`src/rtl/move_sequencer.sv`:
```
// Expands move/undo commands into one or two board-update beats and keeps a LIFO move history.
// Optional HIST_OVERWRITE_EN turns the history into a ring buffer that overwrites the oldest move when full.
module move_sequencer #(
  parameter int DEPTH = 16,
  parameter int PTR_W = 4
) (
  input  logic             clk,
  input  logic             clear,
  input  logic             cmd_valid,
  output logic             cmd_ready,
  input  logic             cmd_undo,
  input  logic [5:0]       cmd_from,
  input  logic [5:0]       cmd_to,
  input  logic [5:0]       cmd_moving,
  input  logic [5:0]       cmd_captured,
  input  logic [2:0]       cmd_castling,
  input  logic [4:0]       cmd_enpassant,
  output logic             upd_enable,
  output logic [63:0]      upd_initialPosition,
  output logic [63:0]      upd_movedPosition,
  output logic [5:0]       upd_movingPiece,
  output logic [5:0]       upd_capturedPiece,
  output logic [2:0]       upd_castling,
  output logic [4:0]       upd_enpassant,
  output logic             upd_undo,
  output logic             color_type,
  output logic             busy,
  output logic [PTR_W:0]   hist_count,
  output logic             err
);

  localparam logic [1:0] S_IDLE = 2'd0;
  localparam logic [1:0] S_B1   = 2'd1;
  localparam logic [1:0] S_B2   = 2'd2;
  localparam logic [1:0] S_FIN  = 2'd3;

  localparam logic [PTR_W:0] DEPTH_C = (PTR_W+1)'(DEPTH);

`ifdef HIST_OVERWRITE_EN
  localparam logic OVERWRITE = 1'b1;
`else
  localparam logic OVERWRITE = 1'b0;
`endif

  typedef struct packed {
    logic [5:0] src;
    logic [5:0] dst;
    logic [5:0] moving;
    logic [5:0] captured;
    logic [2:0] castling;
    logic [4:0] enpassant;
  } entry_t;

  typedef struct packed {
    logic [63:0] init;
    logic [63:0] moved;
    logic [5:0]  piece;
    logic [5:0]  cap;
  } beat_t;

  // The main beat moves the piece; the secondary beat moves the rook or clears/restores the
  // en passant victim. An undo runs the same beat with source and destination swapped.
  function automatic beat_t make_beat(input entry_t e, input logic side,
                                      input logic secondary, input logic undo);
    logic [5:0] base;
    logic [5:0] a;
    logic [5:0] b;
    beat_t      bt;
    base = side ? 6'd56 : 6'd0;
    bt   = '0;
    a    = '0;
    b    = '0;
    if (!secondary) begin
      a        = e.src;
      b        = e.dst;
      bt.piece = e.moving;
      bt.cap   = e.captured;
    end else if (e.castling != 3'b001) begin
      a        = e.castling[2] ? base + 6'd7 : base;
      b        = e.castling[2] ? base + 6'd5 : base + 6'd3;
      bt.piece = 6'b000010;
    end else begin
      a      = {e.src[5:3], e.dst[2:0]};
      b      = a;
      bt.cap = 6'b000001;
    end
    bt.init  = 64'd1 << (undo ? b : a);
    bt.moved = 64'd1 << (undo ? a : b);
    return bt;
  endfunction

  entry_t hist_q [DEPTH];

  logic [1:0]       state_q, state_d;
  entry_t           entry_q, entry_d;
  logic             undo_q, undo_d;
  logic             two_q, two_d;
  logic             side_q, side_d;
  logic             color_q, color_d;
  logic [PTR_W:0]   count_q, count_d;
  logic [PTR_W-1:0] top_q, top_d;
  logic             err_q, err_d;
  logic             ready_q, ready_d;
  logic             busy_q, busy_d;
  logic             upd_en_q, upd_en_d;
  beat_t            beat_q, beat_d;
  logic [2:0]       upd_cas_q, upd_cas_d;
  logic [4:0]       upd_ep_q, upd_ep_d;
  logic             upd_undo_q, upd_undo_d;

  logic [PTR_W-1:0] top_idx;
  entry_t           cmd_entry;
  entry_t           sel_entry;
  logic             sel_two;
  logic             sel_side;
  logic             reject;

  always_comb begin
    top_idx   = top_q - PTR_W'(1);
    cmd_entry = '{src: cmd_from, dst: cmd_to, moving: cmd_moving, captured: cmd_captured,
                  castling: cmd_castling, enpassant: cmd_enpassant};
    sel_entry = cmd_undo ? hist_q[top_idx] : cmd_entry;
    sel_two   = (sel_entry.castling != 3'b001) || (sel_entry.enpassant != 5'b00001);
    // An undo replays the move of the side that is not currently to move.
    sel_side  = cmd_undo ? ~color_q : color_q;
    if (cmd_undo)
      reject = (count_q == '0);
    else
      reject = ((cmd_castling != 3'b001) && (cmd_enpassant != 5'b00001)) ||
               ((count_q == DEPTH_C) && !OVERWRITE);
  end

  always_comb begin
    state_d    = state_q;
    entry_d    = entry_q;
    undo_d     = undo_q;
    two_d      = two_q;
    side_d     = side_q;
    color_d    = color_q;
    count_d    = count_q;
    top_d      = top_q;
    err_d      = 1'b0;
    upd_en_d   = 1'b0;
    beat_d     = '0;
    upd_cas_d  = '0;
    upd_ep_d   = '0;
    upd_undo_d = 1'b0;
    case (state_q)
      S_IDLE: begin
        if (cmd_valid && ready_q) begin
          if (reject) begin
            err_d = 1'b1;
          end else begin
            state_d    = S_B1;
            entry_d    = sel_entry;
            undo_d     = cmd_undo;
            two_d      = sel_two;
            side_d     = sel_side;
            upd_en_d   = 1'b1;
            beat_d     = make_beat(sel_entry, sel_side, cmd_undo && sel_two, cmd_undo);
            upd_cas_d  = sel_entry.castling;
            upd_ep_d   = sel_entry.enpassant;
            upd_undo_d = cmd_undo;
          end
        end
      end
      S_B1: begin
        if (two_q) begin
          state_d    = S_B2;
          upd_en_d   = 1'b1;
          beat_d     = make_beat(entry_q, side_q, !undo_q, undo_q);
          upd_cas_d  = entry_q.castling;
          upd_ep_d   = entry_q.enpassant;
          upd_undo_d = undo_q;
        end else begin
          state_d = S_FIN;
        end
      end
      S_B2: state_d = S_FIN;
      S_FIN: begin
        state_d = S_IDLE;
        color_d = ~color_q;
        if (undo_q) begin
          count_d = count_q - 1'b1;
          top_d   = top_q - 1'b1;
        end else begin
          top_d = top_q + 1'b1;
          if (count_q != DEPTH_C)
            count_d = count_q + 1'b1;
        end
      end
      default: state_d = S_IDLE;
    endcase
    ready_d = (state_d == S_IDLE);
    busy_d  = (state_d != S_IDLE);
  end

  always_ff @(posedge clk) begin
    if (clear) begin
      state_q    <= S_IDLE;
      entry_q    <= '0;
      undo_q     <= 1'b0;
      two_q      <= 1'b0;
      side_q     <= 1'b0;
      color_q    <= 1'b0;
      count_q    <= '0;
      top_q      <= '0;
      err_q      <= 1'b0;
      ready_q    <= 1'b0;
      busy_q     <= 1'b0;
      upd_en_q   <= 1'b0;
      beat_q     <= '0;
      upd_cas_q  <= '0;
      upd_ep_q   <= '0;
      upd_undo_q <= 1'b0;
    end else begin
      state_q    <= state_d;
      entry_q    <= entry_d;
      undo_q     <= undo_d;
      two_q      <= two_d;
      side_q     <= side_d;
      color_q    <= color_d;
      count_q    <= count_d;
      top_q      <= top_d;
      err_q      <= err_d;
      ready_q    <= ready_d;
      busy_q     <= busy_d;
      upd_en_q   <= upd_en_d;
      beat_q     <= beat_d;
      upd_cas_q  <= upd_cas_d;
      upd_ep_q   <= upd_ep_d;
      upd_undo_q <= upd_undo_d;
    end
  end

  // When full in ring mode, top_q already points at the oldest slot, so a push overwrites it.
  always_ff @(posedge clk) begin
    if (!clear && (state_q == S_FIN) && !undo_q)
      hist_q[top_q] <= entry_q;
  end

  assign cmd_ready           = ready_q;
  assign upd_enable          = upd_en_q;
  assign upd_initialPosition = beat_q.init;
  assign upd_movedPosition   = beat_q.moved;
  assign upd_movingPiece     = beat_q.piece;
  assign upd_capturedPiece   = beat_q.cap;
  assign upd_castling        = upd_cas_q;
  assign upd_enpassant       = upd_ep_q;
  assign upd_undo            = upd_undo_q;
  assign color_type          = color_q;
  assign busy                = busy_q;
  assign hist_count          = count_q;
  assign err                 = err_q;

endmodule
```
`config.mk`:
```
export PLATFORM = ihp-sg13g2
export DESIGN_NAME = move_sequencer
export DESIGN_NICKNAME = d
export VERILOG_FILES = /design/src/rtl/move_sequencer.sv
export SDC_FILE = /design/constraint.sdc
export NUM_CORES = 1
export LEC_CHECK = 0
export BUFFER_PORTS_ARGS = -buffer_cell sg13g2_buf_4
export CELL_PAD_IN_SITES_DETAIL_PLACEMENT = 2
export CELL_PAD_IN_SITES_GLOBAL_PLACEMENT = 2
export CORE_UTILIZATION = 48
export CTS_CLUSTER_SIZE = 6
export DETAILED_ROUTE_END_ITERATION = 10
export GPL_TIMING_DRIVEN = 0
export PLACE_DENSITY = 0.85
export RECOVER_POWER = 25
export SLEW_MARGIN = 20
export SYNTH_ARGS = -nofsm -noshare
export SYNTH_HDL_FRONTEND = slang
export SYNTH_SLANG_ARGS = --single-unit
export TNS_END_PERCENT = 5
```
`constraint.sdc`:
```
create_clock -name clk -period 3.7 [get_ports clk]
set_input_delay 0.555 -clock clk [delete_from_list [all_inputs] [get_ports clk]]
set_output_delay 0.555 -clock clk [all_outputs]
set_load 0.02 [all_outputs]
```
# Word level (Yosys, flattened, before mapping)
# Memories as Yosys holds them, arrays and structs flattened.
# Index checks and enable logic that the tools add are counted.
# W data, S select, Z words.
# word_totals
register_bits	200
ramBits	512
output_inout_bits	159
elab_cells	137
memories	1
# op_classes
n_addsub	10
eq_ne	10
shifts	4
mux	67
bitwise	4
n_reduce_logical	17
# memory_table
memory	depth	word_bits	read_ports	rd_ports_with_merged_regs	wr	line_no	rtl
hist_q	16	32	1	0	1	92	entry_t hist_q [DEPTH];
# op_table
op	n
$mux W140	3
$pmux W140 S2	1
$shl A1 B6 Y64 const A	4
$mux W6	28
$mux W32	1
$mux W5	5
$add A6 B3 Y6 const B	4
$mux W12	2
$mux W1	14
$add A6 B2 Y6 const B	2
$ne A5 B1 Y1 const B	2
$pmux W5 S2	1
$mux W3	3
$ne A3 B1 Y1 const B	3
$mux W2	4
$pmux W2 S4	1
$pmux W3 S2	1
$add A5 B1 Y5 const B	1
$eq A5 B5 Y1 const B	1
$logic_and A1 B1 Y1	5
$logic_not A5 Y1	1
$ne A5 B5 Y1 const B	1
$sub A5 B1 Y5 const B	1
$add A4 B1 Y4 const B	1
13 further kinds	22

# Depth between registers and ports, before layout
# Gate-level depths: netlist of run 1.
# logic_depth
word_depth	15
depth_mapped	19
depth_no_buf	10

# Worst setup path before layout of run 1
# No wires, ideal clock.
# synth_path
path_kind	input-to-reg
from	in cmd_undo
to	reg beat_q (netlist bit upd_movedPosition[46])
setup_time_ns	0.126
arrival_ns	2.146
required_ns	3.574
path_slack_ns	1.429
stages	18
n_path_buf	8
path_cell_list	buf_1 -> nand2b_1 -> mux2_1 -> buf_4 -> o21ai_1 -> a21oi_1 -> a221oi_1 -> buf_1 -> buf_8 -> and4_1 -> buf_8 -> a221oi_1 -> buf_2 -> o21ai_1 -> buf_4 -> buf_16 -> or4_1 -> a21oi_2
# synth_between
elab_chain_cells	14
# synth_rtl
element	line_no	rtl
start, declared	11	input logic cmd_undo,
$mux W1	125	sel_side = cmd_undo ? ~color_q : color_q;
$mux W6	69	base = side ? 6'd56 : 6'd0;
$add A6 B2 Y6, or another cell as far along	80	b = e.castling[2] ? base + 6'd5 : base + 6'd3;
$mux W6, on equally long branches	80, 79	
$mux W6	78	end else if (e.castling != 3'b001) begin
$mux W6	73	if (!secondary) begin
$mux W6	151	if (reject) begin
$mux W6	150	if (cmd_valid && ready_q) begin
$mux W6	148	case (state_q)
$mux W6	88	bt.moved = 64'd1 << (undo ? a : b);
$shl A1 B6 Y64	88	
$mux W140 (*)	151	
$mux W140 (*)	150	
$pmux W140 S2 (*)	148	
end signal, assigned	229	beat_q <= beat_d;
end, declared	106	beat_t beat_q, beat_d;
# Every way passes the cells marked *; elsewhere a longest branch is shown, timed or not. The select of a mux whose other input is x is not followed.
# A chain may end at the register's enable or synchronous reset.

# Final worst setup path of run 1
# layout_path
from	reg top_q[2]
to	reg beat_q (netlist bit upd_movedPosition[31])
# layout_between
elab_chain_cells	15
# layout_rtl
element	line_no	rtl
start, declared	101	logic [PTR_W-1:0] top_q, top_d;
start signal, assigned	224	top_q <= top_d;
$sub A4 B1 Y4 (*)	119	top_idx = top_q - PTR_W'(1);
$mem_v2 Z16 W32 (*)	n/a	
$mux W32 (*)	122	sel_entry = cmd_undo ? hist_q[top_idx] : cmd_entry;
$ne A5 B1 Y1 / $ne A3 B1 Y1 (equally long branches)	123, 78	
$logic_or A1 B1 Y1	123	sel_two = (sel_entry.castling != 3'b001) || (sel_entry.enpassant != 5'b00001);
$logic_and A1 B1 Y1	160	beat_d = make_beat(sel_entry, sel_side, cmd_undo && sel_two, cmd_undo);
$mux W6	73	
$mux W6	151	
$mux W6	150	
$mux W6	148	
$mux W6 (*)	88	
$shl A1 B6 Y64 (*)	88	
$mux W140 (*)	151	
$mux W140 (*)	150	
$pmux W140 S2 (*)	148	
# Marks and branches as above.

==> flow_metrics.tcl, run 1 <==
set metrics [dict create \
    cts.clk_slew.worst_paths_ps 20 \
    run_status "finished with violations" \
    ys_seq_area_share_pct 56.0 \
    cts-root-buf "sg13g2_buf_16" \
    fin_worst_skew_ps 24.4 \
    route.final.wire_length_mm 196 \
    antenna_found_initial 0 \
    path_max_fanout 8 \
    tightest_slew_ps 526 \
    drtAntennaViolNets 0 \
    post-route-period-util_pct 96.3 \
    clock_sink_count 712 \
    route.detailed.wl_per_inst_um 47.9 \
    post_synth_instance_area_um2 62300 \
    grt-ovfl-total 0 \
    dpl_cell_area_um2 71800 \
    worstPathRequired_ps 3960 \
    synth_compound_area_share_pct 5.44 \
    area_delta_synth_final_pct 27.5 \
    violations "fanout limit" \
    initial_core_util_pct 48.8 \
    cts_inserted_buffers 168 \
    peakVddDrop_mv 13.4 \
    data_arrival_time_of_the_worst_path_ps 3830 \
    worstSetupEndpoint "upd_movedPosition[31]" \
    drv_fanout 1 \
    firstDrtPassIters 5 \
    drive_gt1_share_pct 10.8 \
    max_root_sink_buffers 4 \
    number_of_remaining_drc_errors 0 \
    total_leakage_power_nw 3550 \
    maximum_number_of_pins_on_one_net_before_global_route_repair 17 \
    hold_fails_final_rpt 0 \
    placement.setup.worst_slack_ps -2240 \
    crit_type "register to register" \
    tritoncts "done" \
    io_buffer_count 192 \
    first_global_vias 29000 \
    unique_masters_post_synth 39 \
    yosys-mux-area-fraction_pct 23.3 \
    placeableCoreArea_um2 128000 \
    hold_depth 2 \
    maxSlewHeadroom_pct 79.0 \
    fmaxAchievable_ghz 0.281 \
    synth_comb_area_leader "multiplexers" \
    grt_pass1_wl_mm 275 \
    post_drt_via_cell_ratio 6.63 \
    ys_ff_latch 712 \
    power-per-cell-area_nw_per_um2 274 \
    design.portCount 195 \
    ff2ff_path_depth 18 \
    endpoint_kind "register" \
    floorplan.die.width_um 395 \
    postLayoutCellArea_um2 79500 \
    max_slew_violation_count 0 \
    synth_simple_gate_area_share_pct 8.93 \
    floorplan.die_area_um2 156000 \
    dp_hpwl_mm 138 \
    yosys_warnings 1 \
    totalPowerFinal_w 0.0218 \
    cts_hold_buffers 0 \
    hold_start "hist_q[15][2]" \
    layout.nets 4128 \
    antennaDiodeCount 0 \
    number_of_max_cap_violations 0 \
    minimum_clock_period_ps 3560 \
    synth_xor_xnor_area_share_pct 0.396 \
    clk-insertion-delay-late_ps 420 \
    grtUsageTotal_pct 16.0 \
    cts.htree.levels 5 \
    worst_slack_ps 137 \
    timing.reg2reg.setup_slack_ps 140 \
    synthesis.instances 2769 \
    std_cell_rows 94 \
    synth.avg_cell_area_um2 22.5 \
    detailedRoute.firstIterationViolations 1904 \
    tap-cell-count 0 \
    r2r-start "top_q[2]" \
    critical_path.startpoint "top_q[2]" \
    die-height_um 395 \
    place.gp.congestion 0.463 \
    synth-main-ff-cell "sg13g2_dfrbpq_1" \
    hp-class "register to register" \
    timing.rr.end "upd_movedPosition[31]" \
    vias 27200 \
    report.final.setup_viol 0 \
    worst_setup_start_kind "register" \
]
## Yosys cell counts (all sizes together) (16+ instances only)
| library cell | n | area share (%) |
|---|---|---|
| a21o | 16 | 0.33 |
| a21oi | 145 | 2.2 |
| a221oi | 21 | 0.49 |
| a22oi | 39 | 0.68 |
| and2 | 27 | 0.39 |
| buf | 358 | 5.7 |
| dfrbpq | 712 | 56 |
| inv | 22 | 0.20 |
| mux2 | 574 | 17 |
| mux4 | 108 | 6.6 |
| nand2 | 170 | 2.0 |
| nand2b | 23 | 0.33 |
| nand3 | 63 | 0.92 |
| nand4 | 51 | 0.89 |
| nor2 | 142 | 1.7 |
| nor2b | 24 | 0.36 |
| nor3 | 39 | 0.61 |
| o21ai | 118 | 1.7 |
| or2 | 57 | 0.83 |
| or4 | 16 | 0.37 |
## logic make-up after synthesis
group | count (synthesis)
other | 1
DFF | 712
muxes | 682
xor gates and xnor gates | 17
and+or+nand+nor | 638
buffers and inverters | 380
AOI/OAI and AO/OA | 339
## critical path: stages (launching register included)
cell,delay [ps]
sg13g2_dfrbpq_1,200
sg13g2_buf_8,100
sg13g2_inv_1,100
sg13g2_buf_4,140
sg13g2_buf_1,210
sg13g2_buf_1,180
sg13g2_buf_1,350
sg13g2_a21o_1,220
sg13g2_a21oi_1,160
sg13g2_nor4_2,320
sg13g2_nand4_1,290
sg13g2_a221oi_1,190
sg13g2_buf_2,140
sg13g2_o21ai_1,80
sg13g2_buf_4,130
sg13g2_buf_16,90
sg13g2_buf_1,150
sg13g2_or4_1,260
sg13g2_a21oi_2,100
## power breakdown
part / internal, W / switching (W)
Combinational: 0.000392 / 0.000845
Sequential: 0.0106 / 0.0000292
Clock: 0.00695 / 0.00303
Total: 0.0179 / 0.00390
## metal layers
layer | vias up | global-route usage (%) | part of all wire [%] | wire (um)
Metal4 | 18 | 0.871 | 4.3 | 8460
Metal5 | - | 0.0241 | 0.12 | 235
Metal2 | 13800 | 40.4 | 53 | 105000
Metal3 | 900 | 24.4 | 42 | 82800
Metal1 | 12400 | - | - | -
## per-stage QoR
step	utilization [%]	instances	setup TNS, ps	hold slack, ps
5_1_grt	62.2	4100	-13.5	308
3_5_place_dp	56.2	3892	-647790	297
6_report	62.2	4100	0	314
2_1_floorplan	-	3480	0	282
4_1_cts	62.9	4095	-6.38	306
3_3_place_gp	55.0	3672	0	294
## what timing repair did
action | CTS | global route
endpoints found under the setup margin | 420 | 259
setup buffers | 25 | 4
resized for setup | 72 | 32
pin swaps | 7 | 5
## registers in the layout, summed over array words and instances, names as in the netlist, 2 cells and up
name,count
hist_q,512
upd_initialPosition,64
upd_movedPosition,64
entry_q,32
upd_capturedPiece,6
upd_movingPiece,6
hist_count,5
upd_enpassant,5
top_q,4
upd_castling,3
state_q,2
## layout by cell type, fill, tap and decap left out, types with 7 or more instances in the layout
master	synthesis	layout
sg13g2_dfrbpq_1	712	712
sg13g2_o21ai_1	118	118
sg13g2_tiehi	1	712
sg13g2_nand4_1	51	51
sg13g2_mux2_1	574	573
sg13g2_nand2_1	170	170
sg13g2_inv_1	21	21
sg13g2_xnor2_1	15	15
sg13g2_nor3_1	35	35
sg13g2_nor2_2	5	7
sg13g2_and2_1	27	27
sg13g2_nand3_1	63	63
sg13g2_mux4_1	108	108
sg13g2_a221oi_1	21	21
sg13g2_buf_8	23	32
sg13g2_a21oi_1	132	131
sg13g2_or4_1	16	16
sg13g2_a22oi_1	39	39
sg13g2_buf_1	213	566
sg13g2_a21o_1	16	16
sg13g2_nand2b_1	23	23
sg13g2_and3_1	10	10
sg13g2_or2_1	57	57
sg13g2_buf_2	84	110
sg13g2_a21oi_2	13	14
sg13g2_buf_16	5	187
sg13g2_buf_4	33	82
sg13g2_nor2_1	137	135
sg13g2_nor2b_1	23	23
## how the worst min path moves through the flow
stage / to / slack, ps
final: hist_q[15][2] / 310
after global routing: err / 310
after floorplan: hist_q[15][1] / 280
after global placement: hist_q[15][2] / 290
after CTS: hist_q[15][2] / 310
after detailed placement: hist_q[15][2] / 300
## area by class of cell
class | count | area (um2)
buffer | 358 | 3620
clock buffer | 177 | 8030
clock inverter | 1 | 7.26
fill | 6704 | 48300
inverter | 22 | 122
multi-input combinational | 1676 | 23700
sequential | 712 | 34900
tie | 712 | 5170
timing repair buffer | 442 | 3890
Note: power is estimated with default switching activity, not from simulation.
==> inputs of run 2 (changes only) <==
- ABC_AREA: not set -> 1
- CORE_UTILIZATION: 48 -> 44
==> flow_metrics.tcl, run 2 <==
set metrics [dict create \
    run_status "finished with violations" \
    violations "fanout limit" \
    detailedRoute.firstIterationViolations 2932 \
    vias 34400 \
    fmaxAchievable_ghz 0.274 \
    netSwitchingPower_w 0.00425 \
    dp_hpwl_mm 176 \
    mostFrequentLayoutCells "856 x sg13g2_nand2_1, 712 x sg13g2_dfrbpq_1, 712 x sg13g2_tiehi, 614 x sg13g2_buf_1, 556 x sg13g2_o21ai_1" \
    antenna_found_initial 1 \
    number_of_max_cap_violations 0 \
    initial_core_util_pct 44.7 \
    maximum_number_of_pins_on_one_net_before_global_route_repair 17 \
    largest_register_ffs 512 \
    route.final.wire_length_mm 242 \
    path_max_fanout 8 \
    seq_power_share_pct 48.0 \
    hp-class "register to register" \
    synth_top_cell_area_share_pct 57.4 \
    critical_path.startpoint "cmd_undo" \
    hold_fails_final_rpt 0 \
    power_frac_comb_pct 6.7 \
    power-per-cell-area_nw_per_um2 281 \
    internal_power_w 0.0179 \
    fillCellCount 8117 \
    cts_hold_buffers 0 \
    cts.htree.levels 5 \
    drv_fanout 1 \
    design.portCount 195 \
    totalPowerFinal_w 0.0221 \
    drive_gt1_share_pct 10.8 \
    cts.clk_slew.worst_paths_ps 20 \
    firstDrtPassIters 5 \
    drtAntennaViolNets 0 \
    yosys_warnings 1 \
    synth.cells.most_frequent "856 x sg13g2_nand2_1, 712 x sg13g2_dfrbpq_1, 556 x sg13g2_o21ai_1" \
    endpoint_kind "register" \
    max_slew_violation_count 0 \
    worstPathRequired_ps 3950 \
    dominant_cell_by_count_in_the_synthesized_netlist "sg13g2_nand2_1" \
    report.final.setup_viol 0 \
    placeableCoreArea_um2 136000 \
    fin_worst_skew_ps 19.5 \
    synthesis.instances 3708 \
    post-synth-top-area-cell "sg13g2_dfrbpq_1" \
    synth.top_cells.by_area "sg13g2_dfrbpq_1 57%, sg13g2_nand2_1 10%, sg13g2_o21ai_1 8.3%, sg13g2_nand3_1 6.2%, sg13g2_a22oi_1 3.5%" \
    tightest_slew_ps 526 \
    post-route-period-util_pct 98.8 \
    r2r-start "top_q[0]" \
    synth.avg_cell_area_um2 16.4 \
    peakVddDrop_mv 6.91 \
    unique_masters_post_synth 33 \
    antennaDiodeCount 0 \
    total_leakage_power_nw 3990 \
    maxSlewHeadroom_pct 79.0 \
    switching_share_pct 19.2 \
    grt_pass1_wl_mm 335 \
    layout_commonest_cell "sg13g2_nand2_1" \
    grtUsageTotal_pct 18.6 \
    rsz0062_at_grt "true" \
    tap-cell-count 0 \
    worst_setup_start_kind "input port" \
    layout.nets 5148 \
    cts-root-buf "sg13g2_buf_16" \
    route.detailed.wl_per_inst_um 47.2 \
    io_buffer_count 192 \
    number_of_remaining_drc_errors 0 \
    placement.setup.worst_slack_ps -1580 \
    grt-ovfl-total 0 \
    worst_slack_ps 44.7 \
    minimum_clock_period_ps 3660 \
    ys_seq_area_share_pct 57.4 \
    hold_start "hist_q[6][7]" \
    floorplan.die.width_um 407 \
    max_root_sink_buffers 4 \
    floorplan.die_area_um2 165000 \
    max_flop_register "hist_q" \
    place.gp.congestion 0.501 \
    first_global_vias 34700 \
    data_arrival_time_of_the_worst_path_ps 3910 \
    part_of_the_total_power_dissipated_in_the_clock_network_pct 45.3 \
    crit_type "input port to register" \
    std_cell_rows 97 \
    cts_inserted_buffers 168 \
    clock_sink_count 712 \
    clk-insertion-delay-late_ps 410 \
    post_drt_via_cell_ratio 6.71 \
    ys_ff_latch 712 \
    tritoncts "done" \
    area_delta_synth_final_pct 29.6 \
    synth-main-ff-cell "sg13g2_dfrbpq_1" \
    post_synth_instance_area_um2 60800 \
    die-height_um 407 \
]
## run 2: critical path, stage by stage
cell and delay, ps:
sg13g2_buf_1 180, sg13g2_inv_1 200, sg13g2_buf_1 200, sg13g2_buf_1 340
sg13g2_buf_1 250, sg13g2_buf_1 370, sg13g2_buf_1 230, sg13g2_buf_1 320
sg13g2_a21oi_2 170, sg13g2_nand2b_1 140, sg13g2_nand2_1 50, sg13g2_nand3_1 70
sg13g2_nand2_1 70, sg13g2_and3_1 230, sg13g2_buf_2 140, sg13g2_buf_2 150
sg13g2_nand2_1 100, sg13g2_a21oi_1 130
## run 2: metal layers
| layer | routed length, um | track usage, % | share of wire [%] |
|---|---|---|---|
| Metal3 | 108000 | 30.1 | 45 |
| Metal2 | 115000 | 43.5 | 48 |
| Metal5 | 1160 | 0.226 | 0.48 |
| Metal4 | 16900 | 1.75 | 7.0 |
## run 2: cell type report
class | instances | area (um2) | area share, %
sequential | 712 | 34900 | 44.3
multi-input combinational | 2541 | 22200 | 28.2
clock buffer | 177 | 8030 | 10.2
tie | 712 | 5170 | 6.56
timing repair buffer | 524 | 4640 | 5.89
buffer | 357 | 3330 | 4.23
inverter | 96 | 564 | 0.716
clock inverter | 1 | 7.26 | 0.00921
## run 2: cell families (layout without fill, tap and decap cells)
kind of cell | Yosys count | after routing | synth area share (%)
other | 1 | 712 | 0.0119
flip-flops | 712 | 712 | 57.4
buffers and inverters | 454 | 1155 | 6.33
AND/OR/NAND/NOR | 1533 | 1533 | 20.4
AO/OA/AOI/OAI | 999 | 999 | 15.7
XOR/XNOR | 9 | 9 | 0.215
## run 2: power groups by stage
stage                     registers (W)  logic (W)  clock network (W)
after floorplan                  0.0107   0.000698                  0
after global placement           0.0107    0.00119                  0
after detailed placement         0.0107    0.00135                  0
after CTS                        0.0106    0.00139            0.00993
after global routing             0.0106    0.00156             0.0103
final                            0.0106    0.00147             0.0100
## run 2: worst paths after layout
kind	endpoint	slack, ps	cells after the start
max reg2reg	hist_q[7][14]	110	24
min reg2reg	hist_q[6][7]	290	2
max	upd_initialPosition[14]	40	18
min	hist_q[6][7]	290	2
## run 2: timing repair
action / CTS / global route
gates cloned: 0 / 0
gates resized for setup: 150 / 77
endpoints found under the setup margin: 671 / 524
pin swaps: 8 / 9
setup buffers: 6 / 6
## run 2: metrics by stage
stage / util [%] / cell area (um2) / hold WS, ps / cells / setup TNS (ps)
floorplan: - / 66000 / 266 / 4419 / 0
global placement: 50.5 / 68800 / 276 / 4611 / 0
detailed placement: 52.2 / 71100 / 281 / 4931 / -671940
CTS: 58.5 / 79600 / 267 / 5115 / 0
global route: 57.9 / 78800 / 277 / 5120 / -146
finish: 57.9 / 78800 / 290 / 5120 / 0
==> inputs of run 3 (changes only) <==
- CELL_PAD_IN_SITES_DETAIL_PLACEMENT: 2 -> 1
- CTS_CLUSTER_DIAMETER: not set -> 200
- GPL_TIMING_DRIVEN: 0 -> not set
==> flow_metrics.tcl, run 3 (same netlist as run 2, synthesis figures left out) <==
set metrics [dict create \
    layout_commonest_cell "sg13g2_nand2_1" \
    cts-root-buf "sg13g2_buf_16" \
    data_arrival_time_of_the_worst_path_ps 3760 \
    max_flop_register "hist_q" \
    drive_gt1_share_pct 6.68 \
    max_slew_violation_count 0 \
    maximum_number_of_pins_on_one_net_before_global_route_repair 17 \
    antennaDiodeCount 0 \
    power-per-cell-area_nw_per_um2 283 \
    r2r-start "top_q[1]" \
    worstPathRequired_ps 3970 \
    rsz0062_at_grt "false" \
    cts.clk_slew.worst_paths_ps 20 \
    detailedRoute.firstIterationViolations 1466 \
    hold_fails_final_rpt 0 \
    finalSetupTns_ps 0 \
    critical_path.startpoint "top_q[1]" \
    std_cell_rows 97 \
    fmaxAchievable_ghz 0.286 \
    timing.rr.end "upd_movedPosition[45]" \
    vias 29300 \
    number_of_max_cap_violations 0 \
    largest_register_ffs 512 \
    tap-cell-count 0 \
    report.final.setup_viol 0 \
    grt-ovfl-total 0 \
    maxSlewHeadroom_pct 72.7 \
    design.portCount 195 \
    run_status "finished with violations" \
    clk-insertion-delay-late_ps 400 \
    capture_endpoint_of_the_worst_hold_path "hist_q[6][22]" \
    hold_depth 2 \
    initial_core_util_pct 44.7 \
    floorplan.die.width_um 407 \
    io_buffer_count 194 \
    timing.reg2reg.setup_slack_ps 210 \
    first_global_vias 30700 \
    grt_pass1_wl_mm 233 \
    place.gp.congestion 0.472 \
    max_root_sink_buffers 4 \
    placeableCoreArea_um2 136000 \
    drv_fanout 1 \
    worst_slack_ps 206 \
    placement.setup.worst_slack_ps 177 \
    violations "fanout limit" \
    hp-class "register to register" \
    fillCellCount 8955 \
    cts.htree.levels 5 \
    clock_sink_count 712 \
    post-route-period-util_pct 94.4 \
    tightest_slew_ps 685 \
    crit_type "register to register" \
    worst_setup_start_kind "register" \
    total_leakage_power_nw 3720 \
    firstDrtPassIters 5 \
    path_max_fanout 8 \
    minimum_clock_period_ps 3490 \
    cts_inserted_buffers 168 \
    layout.nets 4965 \
    hold_start "hist_q[6][22]" \
    grtUsageTotal_pct 12.1 \
    area_delta_synth_final_pct 25.3 \
    peakVddDrop_mv 22.9 \
    cts_hold_buffers 0 \
    route.detailed.wl_per_inst_um 31.6 \
    ff2ff_path_depth 19 \
    number_of_remaining_drc_errors 0 \
    endpoint_kind "register" \
    floorplan.die_area_um2 165000 \
    fin_worst_skew_ps 11.6 \
    drtAntennaViolNets 0 \
    dp_hpwl_mm 119 \
    die-height_um 407 \
    route.final.wire_length_mm 156 \
    antenna_found_initial 0 \
    post_drt_via_cell_ratio 5.94 \
    tritoncts "done" \
    mostFrequentLayoutCells "856 x sg13g2_nand2_1, 712 x sg13g2_dfrbpq_1, 712 x sg13g2_tiehi, 634 x sg13g2_buf_1, 556 x sg13g2_o21ai_1" \
    final_worst_hold_slack_ps 286 \
]
-- run 3: changes by cell type in the layout (fill, tap and decap cells not counted), sizes merged --
| cell | delta |
|---|---|
| buf | -184 |
| dlygate4sd2 | +1 |
-- run 3: through the flow --
stage                     power [W]  instances  util [%]  area, um2
final                        0.0215       4937      55.9      76200
after global routing         0.0220       4937      55.9      76200
after CTS                    0.0216       4933      56.7      77300
after detailed placement     0.0118       4755      50.8      69300
after global placement       0.0118       4755      50.8      69300
after floorplan              0.0114       4419         -      66000
-- run 3: cell type report --
type / count / area (um2) / area share [%]
tie cells: 712 / 5170 / 6.78
clock inverters: 1 / 7.26 / 0.00952
repair buffers: 698 / 5460 / 7.16
inverters: 96 / 564 / 0.741
clock buffers: 177 / 8030 / 10.5
flip-flops and latches: 712 / 34900 / 45.8
multi-input cells: 2541 / 22100 / 29.0
-- run 3: how the worst max path moves through the flow --
stage                             end  cells after the start
6_report        upd_movedPosition[45]                     19
5_1_grt         upd_movedPosition[45]                     19
4_1_cts         upd_movedPosition[29]                     18
3_5_place_dp    upd_movedPosition[63]                     18
3_3_place_gp    upd_movedPosition[31]                     18
2_1_floorplan  upd_initialPosition[5]                     15
-- run 3: critical path, cell delays in order (launching register included) --
cell,delay [ps]
sg13g2_dfrbpq_1,180
sg13g2_buf_1,170
sg13g2_buf_1,180
sg13g2_nor2_2,180
sg13g2_buf_2,190
sg13g2_buf_1,250
sg13g2_buf_1,270
sg13g2_buf_1,180
sg13g2_a22oi_1,100
sg13g2_nand4_1,60
sg13g2_nand3_1,100
sg13g2_a21oi_1,200
sg13g2_nand2b_1,150
sg13g2_nand4_1,150
sg13g2_nand3_1,80
sg13g2_nand2_1,90
sg13g2_a21oi_1,330
sg13g2_buf_1,280
sg13g2_nand3_1,130
sg13g2_a21oi_1,90
-- run 3: what timing repair did --
action | in CTS | in global routing
endpoints found under the setup margin | 0 | 55
setup buffers | 0 | 4
resized for setup | 0 | 3
-- run 3: where the power goes --
part           internal (W)  switching, W  total (W)
sequential           0.0106     0.0000484     0.0106
clock               0.00695       0.00286    0.00981
combinational      0.000249      0.000844    0.00109
-- run 3: metal layers --
metal	up-vias	wire (um)	GRT usage, %
Metal1	14900	-	-
Metal3	483	70300	19.7
Metal5	-	115	0
Metal2	13900	82300	29.2
Metal4	6	3130	0.0882
